### src/rtl/toggle_pulse_sequencer.sv
// toggle_pulse_sequencer: drives a TFF bank with counted, gapped T/E pulses.
// Commands arrive over valid/ready; busy/done let a controller chain them.
module toggle_pulse_sequencer #(
    parameter int WIDTH = 8,
    parameter int CNTW  = 8,
    parameter int GAPW  = 4
) (
    input  logic             _clock,
    input  logic             _reset,
    input  logic             _cmd_valid,
    output logic             _cmd_ready,
    input  logic [WIDTH-1:0] _cmd_mask,
    input  logic [CNTW-1:0]  _cmd_count,
    input  logic [GAPW-1:0]  _cmd_gap,
    input  logic             _abort,
    output logic [WIDTH-1:0] _T,
    output logic [WIDTH-1:0] _E,
    output logic             _busy,
    output logic             _done,
    output logic             _return
);

    typedef enum logic [1:0] {
        IDLE,
        PULSE,
        GAP,
        DONE
    } state_t;

    state_t           state_q, state_d;
    logic [WIDTH-1:0] mask_q, mask_d;
    logic [CNTW-1:0]  rem_q, rem_d;
    logic [GAPW-1:0]  gap_q, gap_d;
    logic [GAPW-1:0]  gcnt_q, gcnt_d;
    logic [WIDTH-1:0] t_q, e_q;
    logic             busy_q, done_q;
    logic             accept;

    assign _cmd_ready = (state_q == IDLE) & ~_abort;
    assign accept     = _cmd_valid & _cmd_ready;

    always_comb begin
        state_d = state_q;
        mask_d  = mask_q;
        rem_d   = rem_q;
        gap_d   = gap_q;
        gcnt_d  = gcnt_q;
        unique case (state_q)
            IDLE: begin
                if (accept) begin
                    mask_d  = _cmd_mask;
                    rem_d   = _cmd_count;
                    gap_d   = _cmd_gap;
                    gcnt_d  = '0;
                    state_d = (_cmd_count == '0) ? DONE : PULSE;
                end
            end
            PULSE: begin
                if (rem_q != '0) begin
                    rem_d = rem_q - CNTW'(1);
                end
                // rem_q <= 1 means this pulse is the last one
                if (rem_q <= CNTW'(1)) begin
                    state_d = DONE;
                end else if (gap_q == '0) begin
                    state_d = PULSE;
                end else begin
                    state_d = GAP;
                    gcnt_d  = gap_q;
                end
            end
            GAP: begin
                if (gcnt_q <= GAPW'(1)) begin
                    gcnt_d  = '0;
                    state_d = PULSE;
                end else begin
                    gcnt_d = gcnt_q - GAPW'(1);
                end
            end
            DONE: begin
                state_d = IDLE;
            end
            default: begin
                state_d = IDLE;
            end
        endcase
        if (_abort && state_q != IDLE) begin
            state_d = IDLE;
            rem_d   = '0;
            gcnt_d  = '0;
        end
    end

    always_ff @(posedge _clock or posedge _reset) begin
        if (_reset) begin
            state_q <= IDLE;
            mask_q  <= '0;
            rem_q   <= '0;
            gap_q   <= '0;
            gcnt_q  <= '0;
            t_q     <= '0;
            e_q     <= '0;
            busy_q  <= 1'b0;
            done_q  <= 1'b0;
        end else begin
            state_q <= state_d;
            mask_q  <= mask_d;
            rem_q   <= rem_d;
            gap_q   <= gap_d;
            gcnt_q  <= gcnt_d;
            t_q     <= (state_d == PULSE) ? mask_d : '0;
            e_q     <= (state_d == PULSE) ? mask_d : '0;
            busy_q  <= (state_d == PULSE) || (state_d == GAP);
            done_q  <= (state_d == DONE);
        end
    end

    assign _T      = t_q;
    assign _E      = e_q;
    assign _busy   = busy_q;
    assign _done   = done_q;
    assign _return = busy_q;

endmodule

### config.mk
export PLATFORM = ihp-sg13g2
export DESIGN_NAME = toggle_pulse_sequencer
export DESIGN_NICKNAME = d
export VERILOG_FILES = /design/src/rtl/toggle_pulse_sequencer.sv
export SDC_FILE = /design/constraint.sdc
export NUM_CORES = 1
export LEC_CHECK = 0
export ABC_AREA = 1
export BUFFER_PORTS_ARGS = -buffer_cell sg13g2_buf_2
export CAP_MARGIN = 10
export CORE_ASPECT_RATIO = 0.6
export CORE_MARGIN = 20
export CORE_UTILIZATION = 55
export DETAILED_ROUTE_END_ITERATION = 12
export PLACE_DENSITY = 0.81
export RECOVER_POWER = 100
export SETUP_SLACK_MARGIN = 0.5
export SYNTH_ARGS = -nofsm -noshare
export SYNTH_HDL_FRONTEND = slang
export SYNTH_SLANG_ARGS = --single-unit
### constraint.sdc
create_clock -name _clock -period 1.23 [get_ports _clock]
set_clock_uncertainty 0.15 [all_clocks]
set_input_delay 0.123 -clock _clock [delete_from_list [all_inputs] [get_ports _clock]]
set_output_delay 0.123 -clock _clock [all_outputs]
set_load 0.1 [all_outputs]
After elaboration in Yosys (flattened, before gate mapping)

Index checks and enable logic that the tools add are counted.

Input port bits: 24
Output and inout bits: 20
Word-level logic and storage cells: 57
Register bits: 36

Order comparisons: 2
Bitwise gates (word level): 3
Muxes and demuxes: 20
Add/sub/neg operators: 2
Reductions and logical operators: 12
Equal/unequal tests: 10

Operator list:

| cell                                                 | number |
|---|---|
| 2-to-1 mux 8 bit                                     | 6 |
| 2-to-1 mux 4 bit                                     | 5 |
| one-hot mux 8 bit (2 select lines)                   | 1 |
| 2-to-1 mux 2 bit                                     | 6 |
| one-hot mux 4 bit (3 select lines)                   | 1 |
| != test 3 bit (second input constant)                | 3 |
| == test 2 bit (second input constant)                | 4 |
| <= comparator 8 x 1 -> 1 bit (second input constant) | 1 |
| zero test 8 bit                                      | 1 |
| one-hot mux 2 bit (4 select lines)                   | 1 |
| nonzero test 8 bit                                   | 1 |
| subtractor 8 x 1 -> 8 bit (second input constant)    | 1 |
| == test 2 x 1 -> 1 bit (second input constant)       | 2 |
| <= comparator 4 x 1 -> 1 bit (second input constant) | 1 |
| zero test 4 bit                                      | 1 |
| AND reduction 4 bit                                  | 1 |
| nonzero test 4 bit                                   | 1 |
| subtractor 4 x 1 -> 4 bit (second input constant)    | 1 |
| != test 3 x 2 -> 1 bit (second input constant)       | 1 |
| AND reduction 3 bit                                  | 1 |
| nonzero test 3 bit                                   | 1 |
| AND 1 bit                                            | 2 |
| zero test 2 bit                                      | 1 |
| AND reduction 2 bit                                  | 1 |
| other kinds (4)                                      | 4 |

Depth between registers and ports, before layout

Gate-level depths: netlist of run 1.

Word-level depth: 8
Gate-level depth with buffers: 9
Mapped depth without buffers: 9

Worst setup path before layout of run 1

OpenSTA, ideal clock, no wires.

Kind: register -> output
Start: register, netlist name _E[0]
End: output port _T[0]
Data arrival time: 860 ps
Cell stages (with the launch flop): 2
Setup slack: 97 ps
Buffers on the path: 1
Data required time: 957 ps
Cell sequence: dfrbpq_1 buf_1

RTL lines:

| what      | RTL line | text |
|---|---|---|
| to (decl) | 16       | `output logic [WIDTH-1:0] _T,` |

Worst setup path after layout of run 1

Start: register state_q[0]
End: register rem_q[3]

Longest elaborated chain between the ends: 5
Elaborated cells between the ends (all ways): 12
Those cells by class: eq/ne: 3; mux: 2; bitwise: 2; reduce/logical: 5

Ends and longest elaborated chain:

| what                                    | RTL line | text |
|---|---|---|
| from (decl)                             | 30       | `state_t state_q, state_d;` |
| from (signal assigned)                  | 106      | `state_q <= state_d;` |
| zero test 2 bit                         | 39, 48   |  |
| AND 1 bit                               | 39       | `assign _cmd_ready = (state_q == IDLE) & ~_abort;` |
| AND 1 bit                               | 40       | `assign accept = _cmd_valid & _cmd_ready;` |
| != test 3 x 2 -> 1 bit (no source line) | --       |  |
| AND reduction 3 bit (no source line)    | --       |  |
| to (signal assigned)                    | 108      | `rem_q <= rem_d;` |
| to (decl)                               | 32       | `logic [CNTW-1:0] rem_q, rem_d;` |

Parallel ways exist; a longest one is shown, timed or not.
A chain may end at the register's enable or synchronous reset.

==> results.ini, run 1 <==
[status]
status = finished, violations left
violations = hold timing, setup timing

[cells_and_area]
multi_input_area_sq_um = 1600
fillers = 225
regArea_sq_um = 1800
syn_to_final_growth_pct = 31.9
nets = 349
mostFrequentLayoutCells = buf_1 (51), buf_2 (29), inv_1 (27), o21ai_1 (27), nand2_2 (21)
design_area_sq_um = 4780
mostFrequentLayoutCell = buf_1
n_antenna_cell = 0
final_layout_size_suffix_gt1_share_pct = 41.8

[clock_tree]
cts_tree = built
clk_pin_slew_ns = 0.05
clock_path_buffers = 2
worstSkewPairLatency_ns = 0.22
clock-sinks = 36
cts_root_buffer = buf_4
h-tree-depth = 3
cts_buffers = 9
postCtsHoldBufs = 5

[global_routing]
grt_pass1_wl_um = 12300
track_usage_pct = 7.42
grt_start_max_net_pins = 9
grt_overflow = 0
antenna_found_initial = 0
grt_pass1_vias = 1886

[power_and_ir_drop]
p_sw_w = 0.00205
p_per_area_nw_per_um2 = 1150
power.share.sequential_pct = 44.1
p_int_w = 0.00343
clkPwrFrac_pct = 10.9
p_leak_nw = 112
ir_worst_vdd_mv = 10.1
swShare_pct = 37.4
combPwrFrac_pct = 45.0

[routing]
dr.first_iter.drc_count = 223
via_count = 1948
vias_per_cell = 5.90
ant_nets = 0
wl_metal2_um = 4480
drt_first_pass_iters = 4
dr_wl_metal3_um = 3870
top_layer = Metal5
drc = 0
dr_wl_metal4_um = 596
wl_per_cell_um = 27.3
route.final.wire_length_um = 9020

[die]
die_w_um = 145
die_area_sq_um = 14900
coreArea_sq_um = 5930
die_h_um = 103
core.rowCount = 15
ios = 44
tap_cells = 0
start_util_pct = 61.1

[sta]
rsz0062_at_grt = true
setup_viol = 1
slew_viol_final = 0
fin_ws_ns = -0.0107
max_clock_freq_mhz = 806
worst-slew-pin-transition_ns = 0.441
fin_crit_sh_pct = 101
drv_fanout = 0
fin_crit_ns = 1.24
hold_ws_ns = -0.0100
hold_viol_final = 3
slew_headroom_pct = 82.4

[synth]
ys_warn_count = 1
synth-compound-area-share_pct = 11.0
syn_nets = 259
syn_area_sq_um = 3630
yosysSeqAreaShare_pct = 48.6
yosys.area_share.simple_pct = 26.9
synth_cell_types = 27
syn_inst = 235
synthMuxAreaShare_pct = 2.00
avgSynthCellArea_sq_um = 15.4
dominantRegCellSynth = dfrbpq_1
postSynthRegisterBits = 36
synth_xor_xnor_area_share_pct = 1.60
synth_comb_area_leader = simple AND/OR/NAND/NOR gates

[placement]
placed_cell_area_sq_um = 4090
place_ws_ns = -0.0246
hpwlAfterDp_um = 5260
io_buffer_count = 43
gp_congestion = 0.531

[critical_path]
path_max_fanout = 4
end_kind = flip-flop
reg2reg_from = state_q[0]$_DFF_PP0_
ff2ff_path_depth = 7
r2r-end = rem_q[3]$_DFFE_PP0P_
startpoint = state_q[0]$_DFF_PP0_
r2r_slack_ns = -0.01
required_ns = 1.18
critPathKind = flip-flop to flip-flop
worstPathArrival_ns = 1.19
endpoint = rem_q[3]$_DFFE_PP0P_
cp-start-kind = flip-flop

[worst_hold_path]
hp-class = primary input to flip-flop

[job]
drv_cap = 0

## worst max-delay path: stages (launching register included)
cell	delay, ns
dfrbpq_2	0.22
nor2_2	0.06
o21ai_1	0.09
nand2_2	0.09
a21oi_1	0.16
buf_8	0.13
nand4_1	0.15
nand2_1	0.07
## state kept, by name, summed over array words and instances (netlist names)
name and count:
_E 8, mask_q 8, rem_q 8, gap_q 4, gcnt_q 4, state_q 2, _busy 1, _done 1
## per-stage QoR
step	cells	setup TNS [ns]	power [W]	util (%)	hold WS (ns)
2_1_floorplan	235	0	0.00426	-	0.104
3_3_place_gp	284	0	0.00436	68.9	0.150
3_5_place_dp	284	-0.0529	0.00439	68.9	0.153
4_1_cts	319	0	0.00539	81.7	-0.0280
5_1_grt	330	-0.181	0.00572	80.6	-0.0298
6_report	330	-0.0107	0.00548	80.6	-0.0100
## synth_stat cells, types with 2 or more instances
master | count | area, sq um
buf_8 | 2 | 47.2
nand2b_1 | 6 | 54.4
nand2b_2 | 4 | 58.1
inv_4 | 2 | 21.8
nor2_2 | 15 | 163
nand3_1 | 7 | 63.5
buf_4 | 4 | 58.1
buf_1 | 9 | 65.3
nand2_2 | 6 | 65.3
nand3b_1 | 3 | 38.1
dfrbpq_1 | 36 | 1760
a21oi_1 | 11 | 99.8
xnor2_1 | 3 | 43.5
nor2_1 | 16 | 116
o21ai_1 | 27 | 245
inv_1 | 26 | 142
nor3_2 | 8 | 131
nand2_1 | 35 | 254
a21oi_2 | 3 | 43.5
mux2_1 | 4 | 72.6
inv_2 | 2 | 14.5
## routing by layer
layer | vias up | global-route usage (%)
Metal5 | - | 0
Metal4 | 4 | 0.125
Metal3 | 88 | 11.9
Metal2 | 903 | 18.5
Metal1 | 953 | -
## what timing repair did
action / CTS / global route
pin swaps: 16 / 9
setup buffers: 14 / 11
endpoints found under the setup margin: 56 / 58
gates resized for setup: 63 / 32
endpoints found under the hold margin: 14 / 5
## kinds of logic (layout without fill, tap and decap cells)
family / count (synthesis) / after routing
simple gates: 103 / 103
buf+inv: 46 / 141
compound gates: 42 / 42
flops: 36 / 36
xor+xnor: 4 / 4
mux: 4 / 4
## layout make-up
| cell class | instances | share of cell area (%) |
|---|---|---|
| timing repair buffer | 95 | 21.4 |
| inverter | 30 | 3.91 |
| sequential | 36 | 37.6 |
| multi-input combinational | 153 | 33.5 |
| clock inverter | 4 | 0.455 |
| clock buffer | 12 | 3.19 |
## worst min-delay path by stage
| stage | startpoint | to | slack (ns) | cells after the start |
|---|---|---|---|---|
| 2_1_floorplan | _cmd_gap[0] | gap_q[0]$_DFFE_PP0P_ | 0.10 | 1 |
| 3_3_place_gp | rem_q[7]$_DFFE_PP0P_ | rem_q[7]$_DFFE_PP0P_ | 0.15 | 2 |
| 5_1_grt | _cmd_mask[1] | mask_q[1]$_DFF_PP0_ | -0.03 | 3 |
| 3_5_place_dp | rem_q[7]$_DFFE_PP0P_ | rem_q[7]$_DFFE_PP0P_ | 0.15 | 2 |
| 6_report | _cmd_mask[0] | mask_q[0]$_DFF_PP0_ | -0.01 | 3 |
| 4_1_cts | _cmd_mask[6] | mask_q[6]$_DFF_PP0_ | -0.03 | 3 |
## power groups by stage
| stage | Combinational (W) | Sequential, W | Clock (W) |
|---|---|---|---|
| CTS | 0.00237 | 0.00243 | 0.000595 |
| finish | 0.00246 | 0.00242 | 0.000600 |
| floorplan | 0.00161 | 0.00265 | 0 |
| global route | 0.00262 | 0.00245 | 0.000655 |
| global placement | 0.00196 | 0.00240 | 0 |
| detailed placement | 0.00198 | 0.00241 | 0 |
Note: power is estimated with default switching activity, not from simulation.
==> inputs of run 2 (changes only) <==
Settings changed: PLACE_DENSITY 0.81 to 0.82, SLEW_MARGIN set to 20.
==> results.ini, run 2 (synthesis gave the netlist of run 1 again) <==
[status]
status = finished, violations left
violations = hold timing, setup timing

[critical_path]
critPathKind = flip-flop to flip-flop
cp_top_family = simple AND/OR/NAND/NOR gates
required_ns = 1.18
r2r_slack_ns = -0.10
cpPeakStageDelay_ns = 0.22
end_kind = flip-flop
ff2ff_path_depth = 10
r2r-end = _busy$_DFF_PP0_
worstPathArrival_ns = 1.28
crit_buf_inv = 4
cp_slowest_cell = dfrbpq_2
cp_common_cell = nor2_2
cp-start-kind = flip-flop
reg2reg_from = state_q[0]$_DFF_PP0_
path_max_fanout = 4
crit_chain = nor2_2, buf_2, buf_1, nor2_2, a21oi_2, nor2_2, buf_1, inv_2, nand2_2, nand2_1

[placement]
gp_congestion = 0.534
placed_cell_area_sq_um = 4070
hpwlAfterDp_um = 5320
place_inst = 284
io_buffer_count = 43

[clock_tree]
clk_pin_slew_ns = 0.05
clock_path_buffers = 2
cts_tree = built
postCtsHoldBufs = 5
h-tree-depth = 3
cts_buffers = 9
cts_root_buffer = buf_4
worstSkewPairLatency_ns = 0.24
clock-sinks = 36

[worst_hold_path]
hold_path_depth = 3
hp-class = primary input to flip-flop
min_from = _cmd_mask[7]
min_to = mask_q[7]$_DFF_PP0_

[sta]
worst-slew-pin-transition_ns = 0.436
slew_headroom_pct = 82.6
max_clock_freq_mhz = 752
tns_ns = -1.02
setup_viol = 24
hold_viol_final = 1
fin_crit_sh_pct = 108
fin_ws_ns = -0.100
rsz0062_at_grt = true
slew_viol_final = 0
fin_crit_ns = 1.33
drv_fanout = 0
hold_ws_ns = -0.0197

[routing]
dr_wl_metal3_um = 4660
drt_first_pass_iters = 4
dr_wl_metal4_um = 1520
vias_per_cell = 6.81
wl_metal2_um = 5460
dr.first_iter.drc_count = 304
top_layer = Metal5
drc = 0
ant_nets = 0
via_count = 2288
route.final.wire_length_um = 11700
wl_per_cell_um = 34.8

[die]
ios = 44
tap_cells = 0
start_util_pct = 61.1
die_h_um = 103
die_area_sq_um = 14900
core.rowCount = 15
die_w_um = 145
coreArea_sq_um = 5930

[cells_and_area]
nets = 355
final_layout_size_suffix_gt1_share_pct = 40.8
design_area_sq_um = 5270
n_antenna_cell = 0
syn_to_final_growth_pct = 45.4
mostFrequentLayoutCells = buf_1 (36), buf_2 (36), dfrbpq_1 (28)
final_cells = 336

[global_routing]
grt_start_max_net_pins = 9
grt_pass1_vias = 2001
antenna_found_initial = 0
grt_pass1_wl_um = 13500
grt_overflow = 0
track_usage_pct = 8.16

[power_and_ir_drop]
p_per_area_nw_per_um2 = 1140
ir_worst_vdd_mv = 15.6
p_leak_nw = 111

[job]
drv_cap = 0

[run 2: cell count changes in the layout (fill, tap and decap cells not counted), sizes merged]
cell  change
buf       +6
[run 2: worst register-to-register path: cells and delay by family, from the launching register on]
family	cells	stage delay, ns
buffers and inverters	4	0.36
AND/OR/NAND/NOR	5	0.41
AO/OA/AOI/OAI	1	0.07
flip-flops	1	0.22
[run 2: layout make-up]
| class | count | area, sq um |
|---|---|---|
| clock buffer | 12 | 152 |
| clock inverter | 4 | 21.8 |
| fill | 130 | 659 |
| inverter | 30 | 198 |
| multi-input combinational | 153 | 1550 |
| sequential | 36 | 1780 |
| timing repair buffer | 101 | 1570 |
[run 2: worst max-delay path by stage]
stage,start,to,slack [ns],cells after the start
floorplan,state_q[1]$_DFF_PP0_,_E[0]$_DFF_PP0_,0.18,6
global placement,state_q[1]$_DFF_PP0_,rem_q[0]$_DFFE_PP0P_,0.07,8
detailed placement,state_q[1]$_DFF_PP0_,rem_q[0]$_DFFE_PP0P_,0.02,8
CTS,state_q[0]$_DFF_PP0_,rem_q[0]$_DFFE_PP0P_,0.06,8
global route,state_q[0]$_DFF_PP0_,gcnt_q[0]$_DFFE_PP0P_,-0.19,8
finish,state_q[0]$_DFF_PP0_,_busy$_DFF_PP0_,-0.10,10
[run 2: metrics by stage]
step                setup WS [ns]  hold slack [ns]  power (W)  util, %
floorplan                   0.180            0.104    0.00426        -
global placement           0.0739            0.149    0.00432     68.7
detailed placement         0.0175            0.160    0.00437     68.7
CTS                        0.0562          -0.0311    0.00546     83.3
global route               -0.192          -0.0199    0.00623     88.9
finish                     -0.100          -0.0197    0.00603     88.9
[run 2: per-layer routing]
metal / vias up / global-route usage (%)
Metal5: - / 0
Metal2: 1086 / 20.7
Metal4: 6 / 0.406
Metal3: 226 / 12.6
Metal1: 970 / -
[run 2: where the power goes]
part,switching (W),internal (W),total [W]
Clock,0.000318,0.000306,0.000624
Combinational,0.00172,0.00122,0.00294
Sequential,0.000254,0.00221,0.00246
Total,0.00229,0.00374,0.00603
[run 2: repair_timing]
| item | 4_1_cts | 5_1_grt |
|---|---|---|
| gates cloned | 0 | 0 |
| pin swaps | 16 | 11 |
| endpoints found under the hold margin | 17 | 7 |
| resized for setup | 69 | 42 |
| setup endpoints to repair | 56 | 59 |
| setup buffers | 20 | 11 |
==> inputs of run 3 (changes only) <==
Settings changed: CORE_ASPECT_RATIO 0.6 to unset.
==> results.ini, run 3 (synthesis gave the netlist of run 1 again) <==
[status]
status = finished, violations left
violations = hold timing, setup timing

[critical_path]
end_kind = flip-flop
critPathKind = flip-flop to flip-flop
path_max_fanout = 4
worstPathArrival_ns = 1.20
cp-start-kind = flip-flop
required_ns = 1.19

[placement]
gp_congestion = 0.503
io_buffer_count = 43
place_inst = 282
place_ws_ns = 0.0349
hpwlAfterDp_um = 5020

[cells_and_area]
fillers = 234
nets = 358
syn_to_final_growth_pct = 33.5
final_layout_size_suffix_gt1_share_pct = 40.4
mostFrequentLayoutCells = buf_1 (56), buf_2 (32), inv_1 (27), nand2_1 (27), o21ai_1 (27)
fin_util_pct = 79.4
final_cells = 339
mostFrequentLayoutCell = buf_1
n_antenna_cell = 0

[clock_tree]
worstSkewPairLatency_ns = 0.23
cts_buffers = 9
clock-sinks = 36
postCtsHoldBufs = 5
clk_pin_slew_ns = 0.04
h-tree-depth = 3
clock_path_buffers = 2
cts_root_buffer = buf_4
cts_tree = built

[die]
ios = 44
die_w_um = 121
core.rowCount = 20
coreArea_sq_um = 6100
start_util_pct = 59.5
die_h_um = 121
die_area_sq_um = 14700
tap_cells = 0

[routing]
dr_wl_metal3_um = 2940
dr_wl_metal4_um = 655
wl_metal2_um = 4740
dr.first_iter.drc_count = 152
via_count = 1983
drt_first_pass_iters = 4
wl_per_cell_um = 24.6
ant_nets = 0
route.final.wire_length_um = 8340
vias_per_cell = 5.85
drc = 0

[power_and_ir_drop]
finalPower_w = 0.00550
p_sw_w = 0.00201
p_leak_nw = 121
p_int_w = 0.00350
p_per_area_nw_per_um2 = 1140
clkPwrFrac_pct = 10.9
power.share.sequential_pct = 43.9
combPwrFrac_pct = 45.2
swShare_pct = 36.5
ir_worst_vdd_mv = 9.30

[sta]
slew_viol_final = 0
fin_ws_ns = -0.0116
worst-slew-pin-transition_ns = 0.434
hold_ws_ns = -0.0202
rsz0062_at_grt = true
drv_fanout = 0
setup_viol = 1
hold_viol_final = 5
fin_crit_ns = 1.24
max_clock_freq_mhz = 805
fin_crit_sh_pct = 101
slew_headroom_pct = 82.7

[global_routing]
grt_overflow = 0
grt_pass1_vias = 1875
grt_start_max_net_pins = 9
track_usage_pct = 7.72
grt_pass1_wl_um = 12100
antenna_found_initial = 0

[worst_hold_path]
hp-class = primary input to flip-flop

[job]
drv_cap = 0

[run 3: area by class of cell]
type,count,area (sq um),share of cell area [%]
sequential,36,1800,37.3
clock inverter,4,21.8,0.450
clock buffer,12,152,3.15
inverter,30,187,3.86
timing repair buffer,104,1110,22.9
multi-input combinational,153,1570,32.4
[run 3: routing by layer]
| metal | vias up | share of wire [%] | track usage [%] |
|---|---|---|---|
| Metal5 | - | 0.12 | 0 |
| Metal3 | 113 | 35 | 9.80 |
| Metal4 | 2 | 7.9 | 0.625 |
| Metal2 | 893 | 57 | 22.1 |
| Metal1 | 975 | - | - |
[run 3: through the flow]
stage / setup TNS [ns] / instance area (sq um)
floorplan: 0 / 4020
global placement: 0 / 4100
detailed placement: 0 / 4100
CTS: 0 / 4990
global route: -0.456 / 4840
finish: -0.0116 / 4840
[run 3: path summary, 6_finish.rpt]
path,startpoint,end,slack (ns),depth (start not counted)
max in group asynchronous,_reset,_E[3]$_DFF_PP0_,0.58,3
min in group asynchronous,_reset,_E[5]$_DFF_PP0_,0.21,3
max reg2reg,state_q[0]$_DFF_PP0_,_done$_DFF_PP0_,-0.01,8
min,_cmd_mask[7],mask_q[7]$_DFF_PP0_,-0.02,3
min reg2reg,rem_q[3]$_DFFE_PP0P_,rem_q[3]$_DFFE_PP0P_,0.16,2
max,state_q[0]$_DFF_PP0_,_done$_DFF_PP0_,-0.01,8
[run 3: timing repair]
item                                    in CTS  in global routing
pin swaps                                   26                 12
setup buffers                               25                 11
endpoints found under the setup margin      56                 59
endpoints found under the hold margin       19                 11
resized for setup                           75                 11
[run 3: critical path, cell delays in order (launching register included)]
cell and delay, ns:
dfrbpq_2 0.23, inv_4 0.04, nor2_2 0.12, nand2_1 0.13
nor2_2 0.13, nor2_2 0.09, buf_1 0.08, buf_1 0.08
nor2_2 0.06
[run 3: power groups by stage]
stage	sequential (W)	clock (W)	combinational, W
2_1_floorplan	0.00265	0	0.00161
3_3_place_gp	0.00240	0	0.00195
3_5_place_dp	0.00241	0	0.00198
4_1_cts	0.00244	0.000593	0.00249
5_1_grt	0.00245	0.000657	0.00265
6_report	0.00242	0.000598	0.00249
